<file path="src/rtl/traffic_pkg.sv">
// Shared state encoding, lamp patterns and lamp decode for the timed traffic controller.
package traffic_pkg;

    localparam logic [2:0] ST_MAIN_GREEN = 3'd0;
    localparam logic [2:0] ST_MAIN_YEL   = 3'd1;
    localparam logic [2:0] ST_ALLRED_A   = 3'd2;
    localparam logic [2:0] ST_SEC_GREEN  = 3'd3;
    localparam logic [2:0] ST_SEC_YEL    = 3'd4;
    localparam logic [2:0] ST_ALLRED_B   = 3'd5;
    localparam logic [2:0] ST_FLASH      = 3'd6;

    localparam logic [2:0] LAMP_R   = 3'b100;
    localparam logic [2:0] LAMP_Y   = 3'b010;
    localparam logic [2:0] LAMP_G   = 3'b001;
    localparam logic [2:0] LAMP_OFF = 3'b000;

    // Returns {lo_lamp, ns_lamp} for a state; flash mode shows main yellow / side red while blink is high.
    function automatic logic [5:0] lamp_decode(input logic [2:0] st, input logic blink);
        logic [5:0] lamps;
        case (st)
            ST_MAIN_GREEN: lamps = {LAMP_G, LAMP_R};
            ST_MAIN_YEL:   lamps = {LAMP_Y, LAMP_R};
            ST_ALLRED_A:   lamps = {LAMP_R, LAMP_R};
            ST_SEC_GREEN:  lamps = {LAMP_R, LAMP_G};
            ST_SEC_YEL:    lamps = {LAMP_R, LAMP_Y};
            ST_ALLRED_B:   lamps = {LAMP_R, LAMP_R};
            ST_FLASH:      lamps = blink ? {LAMP_Y, LAMP_R} : {LAMP_OFF, LAMP_OFF};
            default:       lamps = {LAMP_R, LAMP_R};
        endcase
        return lamps;
    endfunction

endpackage

</file>
<file path="src/rtl/traffic_phase_timer.sv">
// Saturating phase timer: counts ticks, synchronously cleared on every phase change.
module traffic_phase_timer #(
    parameter int CNT_W = 8
) (
    input  logic             clk,
    input  logic             rst,
    input  logic             tick,
    input  logic             clr,
    output logic [CNT_W-1:0] timer
);

    localparam logic [CNT_W-1:0] CNT_ZERO = {CNT_W{1'b0}};
    localparam logic [CNT_W-1:0] CNT_ONE  = CNT_W'(1);
    localparam logic [CNT_W-1:0] CNT_MAX  = {CNT_W{1'b1}};

    logic [CNT_W-1:0] timer_r;

    // Counter register: clear has priority over the tick increment, which stops at all-ones.
    always_ff @(posedge clk) begin
        if (rst) begin
            timer_r <= CNT_ZERO;
        end else if (clr) begin
            timer_r <= CNT_ZERO;
        end else if (tick && (timer_r != CNT_MAX)) begin
            timer_r <= timer_r + CNT_ONE;
        end else begin
            timer_r <= timer_r;
        end
    end

    assign timer = timer_r;

endmodule

</file>
<file path="src/rtl/traffic_controller_timed.sv">
// Timed two-road traffic controller: Moore FSM with yellow/all-red clearance,
// min/max green timing, latched side-road demand and a flashing maintenance mode.
module traffic_controller_timed
    import traffic_pkg::*;
#(
    parameter int N_MAIN   = 2,
    parameter int N_SEC    = 2,
    parameter int CNT_W    = 8,
    parameter int MAIN_MIN = 8,
    parameter int SEC_MIN  = 4,
    parameter int SEC_MAX  = 12,
    parameter int YEL_T    = 3,
    parameter int ALLRED_T = 1
) (
    input  logic              clk,
    input  logic              rst,
    input  logic              tick,
    input  logic              flash,
    input  logic [N_MAIN-1:0] sens_main,
    input  logic [N_SEC-1:0]  sens_sec,
    output logic [2:0]        lo_lamp,
    output logic [2:0]        ns_lamp,
    output logic              L_O,
    output logic              N_S,
    output logic [2:0]        state_o,
    output logic              sec_req_o
);

    // Compare against value-1 because the timer reads 0 during the first tick of a phase.
    localparam logic [CNT_W-1:0] MAIN_MIN_M1 = CNT_W'(MAIN_MIN - 1);
    localparam logic [CNT_W-1:0] SEC_MIN_M1  = CNT_W'(SEC_MIN - 1);
    localparam logic [CNT_W-1:0] SEC_MAX_M1  = CNT_W'(SEC_MAX - 1);
    localparam logic [CNT_W-1:0] YEL_M1      = CNT_W'(YEL_T - 1);
    localparam logic [CNT_W-1:0] ALLRED_M1   = CNT_W'(ALLRED_T - 1);

    logic [2:0]       state_r;
    logic [2:0]       next_state_s;
    logic             sec_req_r;
    logic             next_sec_req_s;
    logic             blink_r;
    logic             next_blink_s;
    logic [2:0]       lo_lamp_r;
    logic [2:0]       ns_lamp_r;
    logic [5:0]       next_lamps_s;
    logic [CNT_W-1:0] timer_s;
    logic             timer_clr_s;
    logic             sec_now_s;
    logic             main_now_s;
    logic             sec_dem_s;

    assign sec_now_s   = |sens_sec;
    assign main_now_s  = |sens_main;
    assign sec_dem_s   = sec_req_r | sec_now_s;
    assign timer_clr_s = (next_state_s != state_r);

    traffic_phase_timer #(
        .CNT_W (CNT_W)
    ) u_timer (
        .clk   (clk),
        .rst   (rst),
        .tick  (tick),
        .clr   (timer_clr_s),
        .timer (timer_s)
    );

    // Next-state logic: flash overrides everything, timed phases only advance on tick.
    always_comb begin
        next_state_s = state_r;
        if (flash) begin
            next_state_s = ST_FLASH;
        end else if (state_r == ST_FLASH) begin
            next_state_s = ST_ALLRED_B;
        end else if (tick) begin
            case (state_r)
                ST_MAIN_GREEN: begin
                    if (sec_dem_s && (timer_s >= MAIN_MIN_M1)) next_state_s = ST_MAIN_YEL;
                    else next_state_s = ST_MAIN_GREEN;
                end
                ST_MAIN_YEL: begin
                    if (timer_s == YEL_M1) next_state_s = ST_ALLRED_A;
                    else next_state_s = ST_MAIN_YEL;
                end
                ST_ALLRED_A: begin
                    if (timer_s == ALLRED_M1) next_state_s = ST_SEC_GREEN;
                    else next_state_s = ST_ALLRED_A;
                end
                ST_SEC_GREEN: begin
                    if ((timer_s == SEC_MAX_M1) ||
                        ((timer_s >= SEC_MIN_M1) && (!sec_now_s || main_now_s)))
                        next_state_s = ST_SEC_YEL;
                    else next_state_s = ST_SEC_GREEN;
                end
                ST_SEC_YEL: begin
                    if (timer_s == YEL_M1) next_state_s = ST_ALLRED_B;
                    else next_state_s = ST_SEC_YEL;
                end
                ST_ALLRED_B: begin
                    if (timer_s == ALLRED_M1) next_state_s = ST_MAIN_GREEN;
                    else next_state_s = ST_ALLRED_B;
                end
                default: next_state_s = ST_MAIN_GREEN;
            endcase
        end else begin
            next_state_s = state_r;
        end
    end

    // Demand latch and flash blink phase; clearing on entry to side green beats a simultaneous set.
    always_comb begin
        next_sec_req_s = sec_req_r;
        next_blink_s   = 1'b0;
        if ((next_state_s == ST_SEC_GREEN) && (state_r != ST_SEC_GREEN)) begin
            next_sec_req_s = 1'b0;
        end else if (sec_now_s && (state_r != ST_SEC_GREEN)) begin
            next_sec_req_s = 1'b1;
        end else begin
            next_sec_req_s = sec_req_r;
        end
        if (next_state_s != ST_FLASH) begin
            next_blink_s = 1'b0;
        end else if (state_r != ST_FLASH) begin
            next_blink_s = 1'b1;
        end else if (tick) begin
            next_blink_s = ~blink_r;
        end else begin
            next_blink_s = blink_r;
        end
        next_lamps_s = lamp_decode(next_state_s, next_blink_s);
    end

    // State, demand, blink and lamp registers; lamps are decoded from the next state so they switch with it.
    always_ff @(posedge clk) begin
        if (rst) begin
            state_r   <= ST_MAIN_GREEN;
            sec_req_r <= 1'b0;
            blink_r   <= 1'b0;
            lo_lamp_r <= LAMP_G;
            ns_lamp_r <= LAMP_R;
        end else begin
            state_r   <= next_state_s;
            sec_req_r <= next_sec_req_s;
            blink_r   <= next_blink_s;
            lo_lamp_r <= next_lamps_s[5:3];
            ns_lamp_r <= next_lamps_s[2:0];
        end
    end

    assign lo_lamp   = lo_lamp_r;
    assign ns_lamp   = ns_lamp_r;
    assign L_O       = lo_lamp_r[0];
    assign N_S       = ns_lamp_r[0];
    assign state_o   = state_r;
    assign sec_req_o = sec_req_r;

endmodule

</file>
<file path="config.mk">
export PLATFORM = asap7
export DESIGN_NAME = traffic_controller_timed
export DESIGN_NICKNAME = d
export VERILOG_FILES = /design/src/rtl/traffic_pkg.sv /design/src/rtl/traffic_phase_timer.sv /design/src/rtl/traffic_controller_timed.sv
export SDC_FILE = /design/constraint.sdc
export NUM_CORES = 1
export LEC_CHECK = 0
export ABC_AREA = 1
export BUFFER_PORTS_ARGS = -buffer_cell BUFx2_ASAP7_75t_R
export CORE_MARGIN = 2
export CORE_UTILIZATION = 45
export CORNER = TC
export CTS_BUF_LIST = BUFx8_ASAP7_75t_R
export DETAILED_ROUTE_END_ITERATION = 10
export MAX_ROUTING_LAYER = M5
export PLACE_DENSITY_LB_ADDON = 0.3
export SYNTH_ARGS = -nofsm -noshare
export SYNTH_HDL_FRONTEND = slang
export SYNTH_SLANG_ARGS = --single-unit
</file>
<file path="constraint.sdc">
# times in ps, capacitances in fF
create_clock -name clk -period 290 [get_ports clk]
set_input_delay 14.5 -clock clk [delete_from_list [all_inputs] [get_ports clk]]
set_output_delay 14.5 -clock clk [all_outputs]
set_load 0.5 [all_outputs]
</file>
Word level (Yosys, flattened, before mapping)

Index checks and enable logic that the tools add are counted.

$add $sub $neg: 1
$lt $le $gt $ge: 2
Equality and inequality tests: 17
Muxes and demuxes: 15
Bitwise operators: 2
Reductions and logical operators: 15

Operator list:

| kind                | number |
|---|---|
| $pmux 6 s5          | 1 |
| $pmux 3 s6          | 1 |
| $eq 3x3->1 const B  | 5 |
| $mux 3              | 5 |
| $eq 3x2->1 const B  | 3 |
| $add 8x1->8 const B | 1 |
| $eq 8x2->1 const B  | 1 |
| $eq 8x4->1 const B  | 1 |
| $ge 8x2->1 const B  | 1 |
| $ge 8x3->1 const B  | 1 |
| $logic_not 8->1     | 1 |
| $ne 8x8->1 const B  | 1 |
| $reduce_or 2->1     | 4 |
| $eq 3x1->1 const B  | 2 |
| $logic_not 3->1     | 2 |
| $mux 1              | 6 |
| $ne 3x3->1 const B  | 2 |
| $logic_and 1x1->1   | 5 |
| $mux 5              | 1 |
| $ne 3x2->1 const B  | 1 |
| $ne 3x3->1          | 1 |
| $logic_or 1x1->1    | 2 |
| $mux 2              | 1 |
| $logic_not 1->1     | 1 |
| other kinds (2)     | 2 |

Flip-flop bits (word level): 19
Logic and storage cells: 58

Depth between registers and ports, before layout

Gate-level depths: netlist (run 1).

Depth after elaboration: 14
Mapped depth: 14
Depth with buffers taken out: 14

Cells and area by module

Synthesis (run 1) repeated with hierarchy kept, for this count alone.

Cell total of the unflattened synthesis: 203
Area, all modules: 25.223 µm²

Modules (own cells, without submodules):

| module                   | area an instance (µm²) | sequential area each (µm²) | times used | cells each |
|---|---|---|---|---|
| traffic_controller_timed | 17.204                 | 3.208                      | 1          | 140 |
| traffic_phase_timer      | 8.019                  | 2.333                      | 1          | 63 |

Least setup slack after synthesis (run 1)

OpenSTA, ideal clock, no wires.

Kind: flip-flop to flip-flop
From: register u_timer.timer_r[5], in the netlist u_timer.timer[5]
To: register u_timer.timer_r[0], in the netlist u_timer.timer[0]
Clock period less this slack: 326.4 ps
Stages on the path, launching flop included: 14
Data required time: 269.1 ps
Path slack: -36.4 ps
Arrival time: 305.5 ps
Cells stage by stage: DFFHQNx1 -> NAND2x1 -> NOR2x2 -> INVx1 -> NOR2x1 -> INVx2 -> NAND2x1 -> OAI21x1 -> AOI21x1 -> INVx1 -> AO21x1 -> NOR2x1 -> NAND2x2 -> NOR2x1

Word-level cells in the longest chain between the ends: 10

Ends and longest elaborated chain:

| item                      | line                           | source |
|---|---|---|
| start, declared           | traffic_phase_timer.sv:16      | `logic [CNT_W-1:0] timer_r;` |
| start signal, assigned    | traffic_phase_timer.sv:25      | `timer_r <= timer_r + CNT_ONE;` |
| start signal, assigned    | traffic_phase_timer.sv:27      | `timer_r <= timer_r;` |
| $ge 8x2->1                | traffic_controller_timed.sv:89 | `((timer_s >= SEC_MIN_M1) && (!sec_now_s \|\| main_now_s)))` |
| $logic_and 1x1->1         | traffic_controller_timed.sv:89 |  |
| $logic_or 1x1->1          | traffic_controller_timed.sv:88 | `if ((timer_s == SEC_MAX_M1) \|\|` |
| $mux 3                    | traffic_controller_timed.sv:88 |  |
| $pmux 3 s6                | traffic_controller_timed.sv:74 | `case (state_r)` |
| $mux 3                    | traffic_controller_timed.sv:73 | `end else if (tick) begin` |
| $mux 3                    | traffic_controller_timed.sv:71 | `end else if (state_r == ST_FLASH) begin` |
| $mux 3                    | traffic_controller_timed.sv:69 | `if (flash) begin` |
| $ne 3x3->1                | traffic_controller_timed.sv:54 | `assign timer_clr_s = (next_state_s != state_r);` |
| $reduce_or 2->1 (no line) | -                              |  |

Several ways; a longest one is shown, not always the timed one.
A chain may end at the register's enable or synchronous reset.

Worst setup path after layout (run 1)

From: register u_timer.timer_r[1], in the netlist u_timer.timer[1]
To: register u_timer.timer_r[2], in the netlist u_timer.timer[2]

The elaborated chain is that of the path after synthesis.

==> results.md, run 1 <==
- Worst Path Max Fanout: 8
- Slew margin rel.: 81.4%
- Core area: 43.0 µm²
- Leading cell types in the layout, fill and taps excluded: BUFx3, NOR2x1, INVx1
- Maximum vdd drop: 0.00262 V
- Fin crit share: 109%
- Total track usage: 5.69%
- Nets: 252
- Status: complete, but fails checks
- WP data arrival: 351 ps
- Routability cong.: 0.537
- Starting Density: 47.2%
- Synthesized instance count: 182
- Vias/cell: 5.24
- Crit end category: flop
- Max-cap viol count: 0
- Number of buffers added on ports: 19
- DRC Markers: 0
- Clock sink count: 19
- Post-synth cell types: 23
- First-pass GRT wire length: 660 µm
- Final Setup Violations: 15
- Failing checks: setup timing
- Vias in the first global route: 1543
- Multi-input logic area: 13.1 µm²
- Largest net degree at the start of global routing: 11
- Die width: 10.7 µm
- Crit Path Class: flop to flop
- Final max-slew violation count: 0
- Register Area: 5.54 µm²
- Final Skew: 1.76 ps
- Antenna viol nets, final: 0
- Dpl ws: -35.2 ps
- Final-report hold violation count: 0
- Ant diodes: 0
- Post-synthesis net count: 190
- Commonest non-fill, non-tap cell in the layout: BUFx3
- Die area: 115 µm²
- Overflow after GRT: 0
- Post-DP HPWL: 323 µm
- Clk Latency, worst-skew pair: 45 ps
- Detailed-route via count: 1525
- # fillers: 226
- Leakage: 26.7 nW
- Netlist Area Pre-Place: 20.3 µm²
- Worst slew pin tran: 59.6 ps
- Seq/Total Area, Yosys: 27.3%
- # rows: 24
- Hold slack: 11.3 ps
- CTS tree: done
- # H-tree levels: 1
- Clock root buffer master: BUFx8
- Total power draw: 0.215 mW
- DRT iter0 DRCs: 39
- Io pins: 20
- Startpoint Class: flop
- Share of cells above drive strength 1: 39.9%
- RSZ-0062 raised after global routing: true
- Setup TNS: -326 ps
- Number of iterations in the first detailed-routing pass: 2
- Synth-to-Final Area Change: 34.9%
- Min Tclk post-route: 317 ps
- TritonCTS Buffers: 3
- Hold WC Path Type: input port to flop
- Pwr Density: 7850 nW/µm²
- Final wirelength: 387 µm
- Highest clock rate: 3160 MHz
- Clk buf depth: 2
- Yosys warnings: 1
- Clock transition at the registers of the reported paths: 15 ps
- Final worst slack: -26.9 ps
- WL per Instance: 1.33 µm
- CP required: 324 ps
- Synth Area per Inst: 0.112 µm²
- Die H: 10.7 µm
- Post-synthesis register bit count: 19
- R2r setup slk: -27 ps
path summary, 6_finish.rpt:
path | end | startpoint | cells after the start
setup / recovery | u_timer.timer[2]$_SDFFE_PP0P_ | u_timer.timer[1]$_SDFFE_PP0P_ | 12
hold / removal | lo_lamp[2]$_SDFF_PP0_ | rst | 3
setup reg to reg | u_timer.timer[2]$_SDFFE_PP0P_ | u_timer.timer[1]$_SDFFE_PP0P_ | 12
hold reg to reg | sec_req_o$_SDFFE_PP0P_ | sec_req_o$_SDFFE_PP0P_ | 4
sequential cells by signal, summed over array words and instances, names as in the netlist:
name / cells
u_timer.timer: 8
lo_lamp: 3
ns_lamp: 3
state_o: 3
blink_r: 1
sec_req_o: 1
area by class of cell:
| type | count | area share (%) |
|---|---|---|
| Timing Repair Buffer | 62 | 19.1 |
| Sequential cell | 19 | 20.2 |
| Clock inverter | 1 | 0.159 |
| Multi-Input combinational cell | 124 | 47.7 |
| Tap cell | 48 | 5.10 |
| Inverter | 34 | 5.74 |
| Clock buffer | 3 | 1.91 |
metrics by stage:
step,cell area [µm²],util (%),std cells
5_1_grt,27.4,63.7,291
6_report,27.4,63.7,291
3_5_place_dp,25.7,59.8,279
3_3_place_gp,25.7,59.8,279
4_1_cts,27.2,63.1,289
2_1_floorplan,20.3,-,182
power by group:
group          internal, mW  total, mW  switching, mW
Clock                0.0359     0.0614         0.0255
Combinational        0.0337     0.0686         0.0348
Sequential           0.0830     0.0855        0.00242
Total                 0.153      0.215         0.0627
per-layer routing:
| layer | vias up | part of all wire (%) | routed length [µm] | GRT usage [%] |
|---|---|---|---|---|
| M1 | 672 | - | - | - |
| M2 | 782 | 42 | 162 | 9.86 |
| M3 | 62 | 47 | 182 | 8.57 |
| M4 | 9 | 9.0 | 35 | 1.83 |
| M5 | 0 | 1.6 | 6 | 0.885 |
| M6 | 0 | 0 | 0 | - |
| M7 | - | 0 | 0 | - |
synthesized netlist by cell type (all sizes together):
| cell | instances | area (µm²) |
|---|---|---|
| AND3 | 4 | 0.350 |
| AO21 | 8 | 0.700 |
| NOR3 | 3 | 0.481 |
| OR3 | 5 | 0.437 |
| DFFHQN | 19 | 5.54 |
| NAND2 | 27 | 2.48 |
| NAND3 | 3 | 0.481 |
| NOR2 | 40 | 3.62 |
| AND4 | 1 | 0.117 |
| OAI21 | 5 | 0.583 |
| OR4 | 1 | 0.117 |
| XNOR2 | 2 | 0.321 |
| AOI21 | 11 | 1.28 |
| BUF | 5 | 0.437 |
| AND2 | 5 | 0.496 |
| XOR2 | 7 | 1.12 |
| OA21 | 2 | 0.204 |
| INV | 34 | 1.56 |
timing repair:
| action | 4_1_cts | 5_1_grt |
|---|---|---|
| hold endpoints to repair | 1 | 0 |
| pin swaps | 14 | 6 |
| hold buffers | 1 | 0 |
| gates resized for setup | 5 | 1 |
| setup buffers | 6 | 2 |
| setup endpoints to repair | 14 | 17 |
worst max-delay path, stage by stage (launching register included):
cell and delay (ps):
DFFHQNx1 58, BUFx3 25, NAND2x1 14, NOR2x1 17
NAND2x1 19, NOR2x1 14, OAI21x1 19, NOR2x1 15
AOI21x1 18, OAI21x1 25, XOR2x2 44, NAND2x2 21
NOR2x1 15
logic make-up after synthesis:
family          count (synthesis)  synth area share, %
simple gates                   89                 42.2
compound gates                 26                 13.6
buf+inv                        39                 9.83
flops                          19                 27.3
xor+xnor                        9                 7.10
Power figures use the tool's default switching activity.
==> inputs of run 2 (changes only) <==
Settings changed: CORE_MARGIN 2 to 3.
Clock period 290 ps to 365 ps, I/O delays scaled along.
==> run 2 against run 1 <==
Effect of this change: the run now ends clean; sequential share of layout area up 3.2 points; sequential power is 20% lower; critical path type unchanged; fmax decreased by 7.1%; routed wire length shrank 11%.
==> results.md, run 2 (synthesized netlist as in run 1, its figures left out) <==
- Combinational share of power: 26.1% (-5.7 points)
- Inst Count DP: 248 (-11%)
- Hold_buf cts: 1 (unchanged)
- Starting Density: 46.8% (-0.38 points)
- Pwr Density: 6660 nW/µm² (-15%)
- Vias/cell: 5.23 (-0.14%)
- WL per Instance: 1.36 µm (+1.9%)
- Final max-slew violation count: 0 (unchanged)
- Net Sw Power: 0.0458 mW (-27%)
- Register Area: 5.54 µm² (unchanged)
- Ant diodes: 0 (unchanged)
- Io pins: 20 (unchanged)
- GR M3 Demand/Resource: 4.17% (-4.4 points)
- Die H: 12.7 µm (+19%)
- TritonCTS Buffers: 3 (unchanged)
- M4 GRT Util: 0.898% (-0.93 points)
- Clk Latency, worst-skew pair: 45 ps (about the same)
- Setup TNS: 0 ps (+326 ps)
- Clock network power share: 30.6% (+2.1 points)
- # fillers: 248 (+9.7%)
- WP data arrival: 375 ps (+24 ps)
- Dpl ws: 19.4 ps (+54.6 ps)
- Number of iterations in the first detailed-routing pass: 2 (unchanged)
- Die width: 12.7 µm (+19%)
- Worst slew pin tran: 64.3 ps (+4.70 ps)
- Crit end category: flop
- Total track usage: 3.45% (-2.2 points)
- CTS tree: done
- First-pass GRT wire length: 566 µm (-14%)
- Min Tclk post-route: 341 ps (+24.3 ps)
- Routability cong.: 0.502 (-6.5%)
- Final Skew: 1.94 ps (+0.183 ps)
- Max-cap viol count: 0 (unchanged)
- Post-DP HPWL: 290 µm (-10%)
- GRT Max-Usage Layer: M2
- Worst Path Max Fanout: 8 (unchanged)
- Final cell count without fillers: 253 (-13%)
- CP required: 398 ps (+75 ps)
- Final Instance Area: 23.7 µm² (-14%)
- Clock sink count: 19 (unchanged)
- Detailed-route via count: 1324 (-13%)
- Max reg flops: 8 (unchanged)
- Startpoint Class: flop
- Fin crit share: 93.5% (-16 points)
- Highest clock rate: 2930 MHz (-7.1%)
- Largest net degree at the start of global routing: 11 (unchanged)
- Final wirelength: 343 µm (-11%)
- Clk buf depth: 2 (unchanged)
- Register share of total power: 43.3% (+3.6 points)
- Maximum vdd drop: 0.00160 V (-39%)
- Clock transition at the registers of the reported paths: 16 ps (about the same)
- M2 GRT Util: 6.84% (-3.0 points)
- DRT iter0 DRCs: 18 (-54%)
- Slew margin rel.: 79.9% (-1.5 points)
- Post-CTS setup buffer count: 0 (-6)
- Final-report hold violation count: 0 (unchanged)
- Post-CTS resize count: 0 (-5)
- Overflow after GRT: 0 (unchanged)
- Final worst slack: 23.8 ps (+50.7 ps)
- # rows: 24 (unchanged)
- Final Setup Violations: 0 (-15)
- Placed cell areas: 23.0 µm² (-11%)
- Crit Path Class: flop to flop
- Clock root buffer master: BUFx8
- Die area: 162 µm² (+41%)
- Nets: 214 (-15%)
- Synth-to-Final Area Change: 16.4%
- Leakage: 19.9 nW (-26%)
- Leading cell types in the layout, fill and taps excluded: NOR2x1, INVx1, NAND2x1
- Hold WC Path Type: input port to flop
- # H-tree levels: 1 (unchanged)
- Net Sw Frac: 29.1% (-0.050 points)
- Status: complete, no violations
- Share of cells above drive strength 1: 26.3% (-14 points)
- Number of buffers added on ports: 19 (unchanged)
- Commonest non-fill, non-tap cell in the layout: NOR2x1
- Core area: 43.4 µm² (+0.81%)
- Pint: 0.112 mW (-27%)
- Antenna viol nets, final: 0 (unchanged)
- DRC Markers: 0 (unchanged)
- Vias in the first global route: 1233 (-20%)
- RSZ-0062 raised after global routing: false
- Multi-input logic area: 12.8 µm² (-2.3%)
run 2: stage by stage:
step | hold slack [ps] | utilization (%) | power, mW
CTS | 8.39 | 54.5 | 0.159
detailed placement | 48.5 | 53.1 | 0.112
global route | 10.2 | 54.5 | 0.163
global placement | 48.9 | 53.1 | 0.112
finish | 9.24 | 54.5 | 0.158
floorplan | 32.6 | - | 0.104
run 2: final cells by class:
class	count	share of cell area [%]
multi-input combinational	124	54.0
sequential	19	23.4
timing repair buffer	24	7.64
inverter	34	6.59
tap	48	5.91
clock buffer	3	2.22
clock inverter	1	0.185
run 2: path summary, 6_finish.rpt:
path,start,slack (ps),to,cells after the start
min,flash,9,state_o[1]$_SDFF_PP0_,3
max,u_timer.timer[0]$_SDFFE_PP0P_,24,u_timer.timer[3]$_SDFFE_PP0P_,12
max reg2reg,u_timer.timer[0]$_SDFFE_PP0P_,24,u_timer.timer[3]$_SDFFE_PP0P_,12
min reg2reg,u_timer.timer[7]$_SDFFE_PP0P_,78,u_timer.timer[7]$_SDFFE_PP0P_,2
run 2: worst max-delay path, stage by stage, from the launching register on:
cell and delay [ps]:
DFFHQNx1 75, NOR2x2 31, NOR2x1 18, AOI21x1 20, INVx1 18, NAND2x1 16, OAI21x1 14, AOI21x1 30
INVx1 22, AO21x1 27, NOR2x1 16, NAND2x2 23, NOR2x1 15
run 2: power by group through the flow:
stage          logic, mW  registers [mW]  clock network (mW)
4_1_cts           0.0418          0.0683              0.0487
6_report          0.0412          0.0682              0.0483
3_3_place_gp      0.0415          0.0701                   0
2_1_floorplan     0.0345          0.0698                   0
5_1_grt           0.0438          0.0684              0.0506
3_5_place_dp      0.0415          0.0701                   0
run 2: per-layer routing:
metal	wire length (µm)	vias up
M7	0	-
M6	0	0
M5	10	0
M4	25	9
M3	133	45
M2	173	673
M1	-	597
==> inputs of run 3 (changes only) <==
Settings changed: MAX_ROUTING_LAYER M5 to unset.
==> run 3 against run 2 <==
Effect of this change: routed wire length is 0.58% higher; hold slack got worse by 0.67 ps; highest routed layer unchanged; combinational power hardly changed.
==> results.md, run 3 (synthesized netlist as in run 1, its figures left out) <==
- Clock network power share: 31.0% (+0.4 points)
- Routability cong.: 0.484 (-3.6%)
- Synth-to-Final Area Change: 16.5% (about the same)
- Final Setup Violations: 0 (unchanged)
- Startpoint Class: flop
- Wire length on M4: 28 µm (+12%)
- Clk Latency, worst-skew pair: 46 ps (about the same)
- Register share of total power: 43.0% (-0.3 points)
- M2 WL: 163 µm (-5.8%)
- Clk buf depth: 2 (unchanged)
- Antenna viol nets, final: 0 (unchanged)
- Setup TNS: 0 ps (unchanged)
- Overflow after GRT: 0 (unchanged)
- Crit Path Class: flop to flop
- Slew margin rel.: 79.1% (-0.84 points)
- Crit-path cells: NOR2x2 > NAND2x1 > OR3x1 > NOR2x1 > NAND2x1 > NAND2x1 > INVx1 > NAND3x1 > NOR2x1 > XOR2x2 > NOR2x1
- Multi-input logic area: 12.8 µm² (unchanged)
- Final max-slew violation count: 0 (unchanged)
- Leakage: 19.9 nW (+0.13%)
- # rows: 24 (unchanged)
- Die area: 162 µm² (unchanged)
- Vias in the first global route: 1242 (+0.73%)
- Vias/cell: 5.28 (+0.98%)
- Final worst slack: 23.3 ps (-0.459 ps)
- Largest net degree at the start of global routing: 12 (+1)
- Maximum vdd drop: 0.00181 V (+13%)
- CP Launch Point: u_timer.timer[0]$_SDFFE_PP0P_
- Max reg flops: 8 (unchanged)
- Register Area: 5.54 µm² (unchanged)
- Crit end category: flop
- Starting Density: 46.8% (unchanged)
- Slowest CP cell: DFFHQNx1
- Total track usage: 2.60% (-0.85 points)
- Final Skew: 2.83 ps (+0.892 ps)
- Net Sw Frac: 29.4% (+0.29 points)
- Die H: 12.7 µm (unchanged)
- Share of cells above drive strength 1: 26.8% (+0.49 points)
- Combinational share of power: 26.0% (about the same)
- Pwr Density: 6700 nW/µm² (+0.48%)
- RSZ-0062 raised after global routing: false
- Post-CTS resize count: 0 (unchanged)
- Dpl ws: 18.5 ps (-0.908 ps)
- Nets: 214 (unchanged)
- WP data arrival: 375 ps (about the same)
- Fin util: 54.6% (about the same)
- Io pins: 20 (unchanged)
- Clock root buffer master: BUFx8
- Crit path largest cell delay: 76 ps (about the same)
- CP required: 398 ps (about the same)
- Pint: 0.112 mW (+0.13%)
- First-pass GRT wire length: 553 µm (-2.3%)
- Post-CTS setup buffer count: 0 (unchanged)
- Die width: 12.7 µm (unchanged)
- FF-to-FF Start: u_timer.timer[0]$_SDFFE_PP0P_
- Commonest non-fill, non-tap cell in the layout: NOR2x1
- Status: complete, no violations
- Fin crit share: 93.6% (+0.13 points)
- Leading cell types in the layout, fill and taps excluded: NOR2x1, INVx1, NAND2x1
- Highest clock rate: 2930 MHz (-0.13%)
- Number of buffers added on ports: 19 (unchanged)
- Core area: 43.4 µm² (unchanged)
- Final cell count without fillers: 253 (unchanged)
- DRC Markers: 0 (unchanged)
- CP bufs+invs: 1 (-1)
- Inst Count DP: 248 (unchanged)
- Post-DP HPWL: 296 µm (+2.1%)
- # fillers: 248 (unchanged)
- Max-cap viol count: 0 (unchanged)
- CTS tree: done
- DR WL M3: 142 µm (+6.8%)
- Clock sink count: 19 (unchanged)
- WL per Instance: 1.36 µm (+0.58%)
- Hold_buf cts: 1 (unchanged)
- Final-report hold violation count: 0 (unchanged)
- # H-tree levels: 1 (unchanged)
- Hold Crit Start: flash
- Clock transition at the registers of the reported paths: 17 ps (about the same)
- Hold WC Path Type: input port to flop
- Net Sw Power: 0.0465 mW (+1.6%)
- Number of iterations in the first detailed-routing pass: 2 (unchanged)
- DRT iter0 DRCs: 6 (-12)
- Ant diodes: 0 (unchanged)
- Detailed-route via count: 1337 (+0.98%)
- TritonCTS Buffers: 3 (unchanged)
- Worst Path Max Fanout: 6 (-2)
- Min Tclk post-route: 342 ps (+0.459 ps)
- Final wirelength: 345 µm (+0.58%)
- Worst slew pin tran: 67.0 ps (+2.70 ps)
- Crit-path leading delay family: simple AND/OR/NAND/NOR gates
## run 3: cell count changes in the layout (fill, tap and decap cells not counted)
cell and delta:
INVx1 -1, INVx2 +1
## run 3: worst reg2reg max path: stages, from the launching register on
cell      delay, ps
DFFHQNx1         76
NOR2x2           32
NAND2x1          14
OR3x1            38
NOR2x1           19
NAND2x1          17
NAND2x1          27
INVx1            22
NAND3x1          27
NOR2x1           19
XOR2x2           30
NOR2x1           11
## run 3: final cells by class
type,instances,area share [%]
well taps,48,5.91
flip-flops and latches,19,23.4
inverters,34,6.59
clock buffers,3,2.22
clock inverters,1,0.246
repair buffers,24,7.64
multi-input cells,124,54.0
## run 3: layer usage
layer  vias up  share of wire [%]  GRT usage [%]
M7           -                  0              0
M6           0                  0              0
M5           0                2.9           1.01
M4           9                8.1          0.947
M3          48                 41           4.48
M2         683                 47           6.26
M1         597                  -              -
## run 3: worst paths after layout
kind,endpoint,slack (ps),cells after the start
worst min register to register,u_timer.timer[7]$_SDFFE_PP0P_,78,2
worst max-delay path,u_timer.timer[4]$_SDFFE_PP0P_,23,11
worst min-delay path,state_o[1]$_SDFF_PP0_,9,3
worst max register to register,u_timer.timer[4]$_SDFFE_PP0P_,23,11
## run 3: power by group through the flow
stage	sequential [mW]	combinational, mW	clock, mW
after floorplan	0.0698	0.0345	0
after global placement	0.0701	0.0415	0
after detailed placement	0.0701	0.0415	0
after CTS	0.0682	0.0419	0.0500
after global routing	0.0683	0.0439	0.0518
final	0.0682	0.0412	0.0491
## run 3: metrics by stage
stage | hold WS (ps) | cell area [µm²] | total power, mW
2_1_floorplan | 32.6 | 20.3 | 0.104
3_3_place_gp | 48.8 | 23.0 | 0.112
3_5_place_dp | 48.1 | 23.0 | 0.112
4_1_cts | 7.93 | 23.7 | 0.160
5_1_grt | 8.86 | 23.7 | 0.164
6_report | 8.57 | 23.7 | 0.159
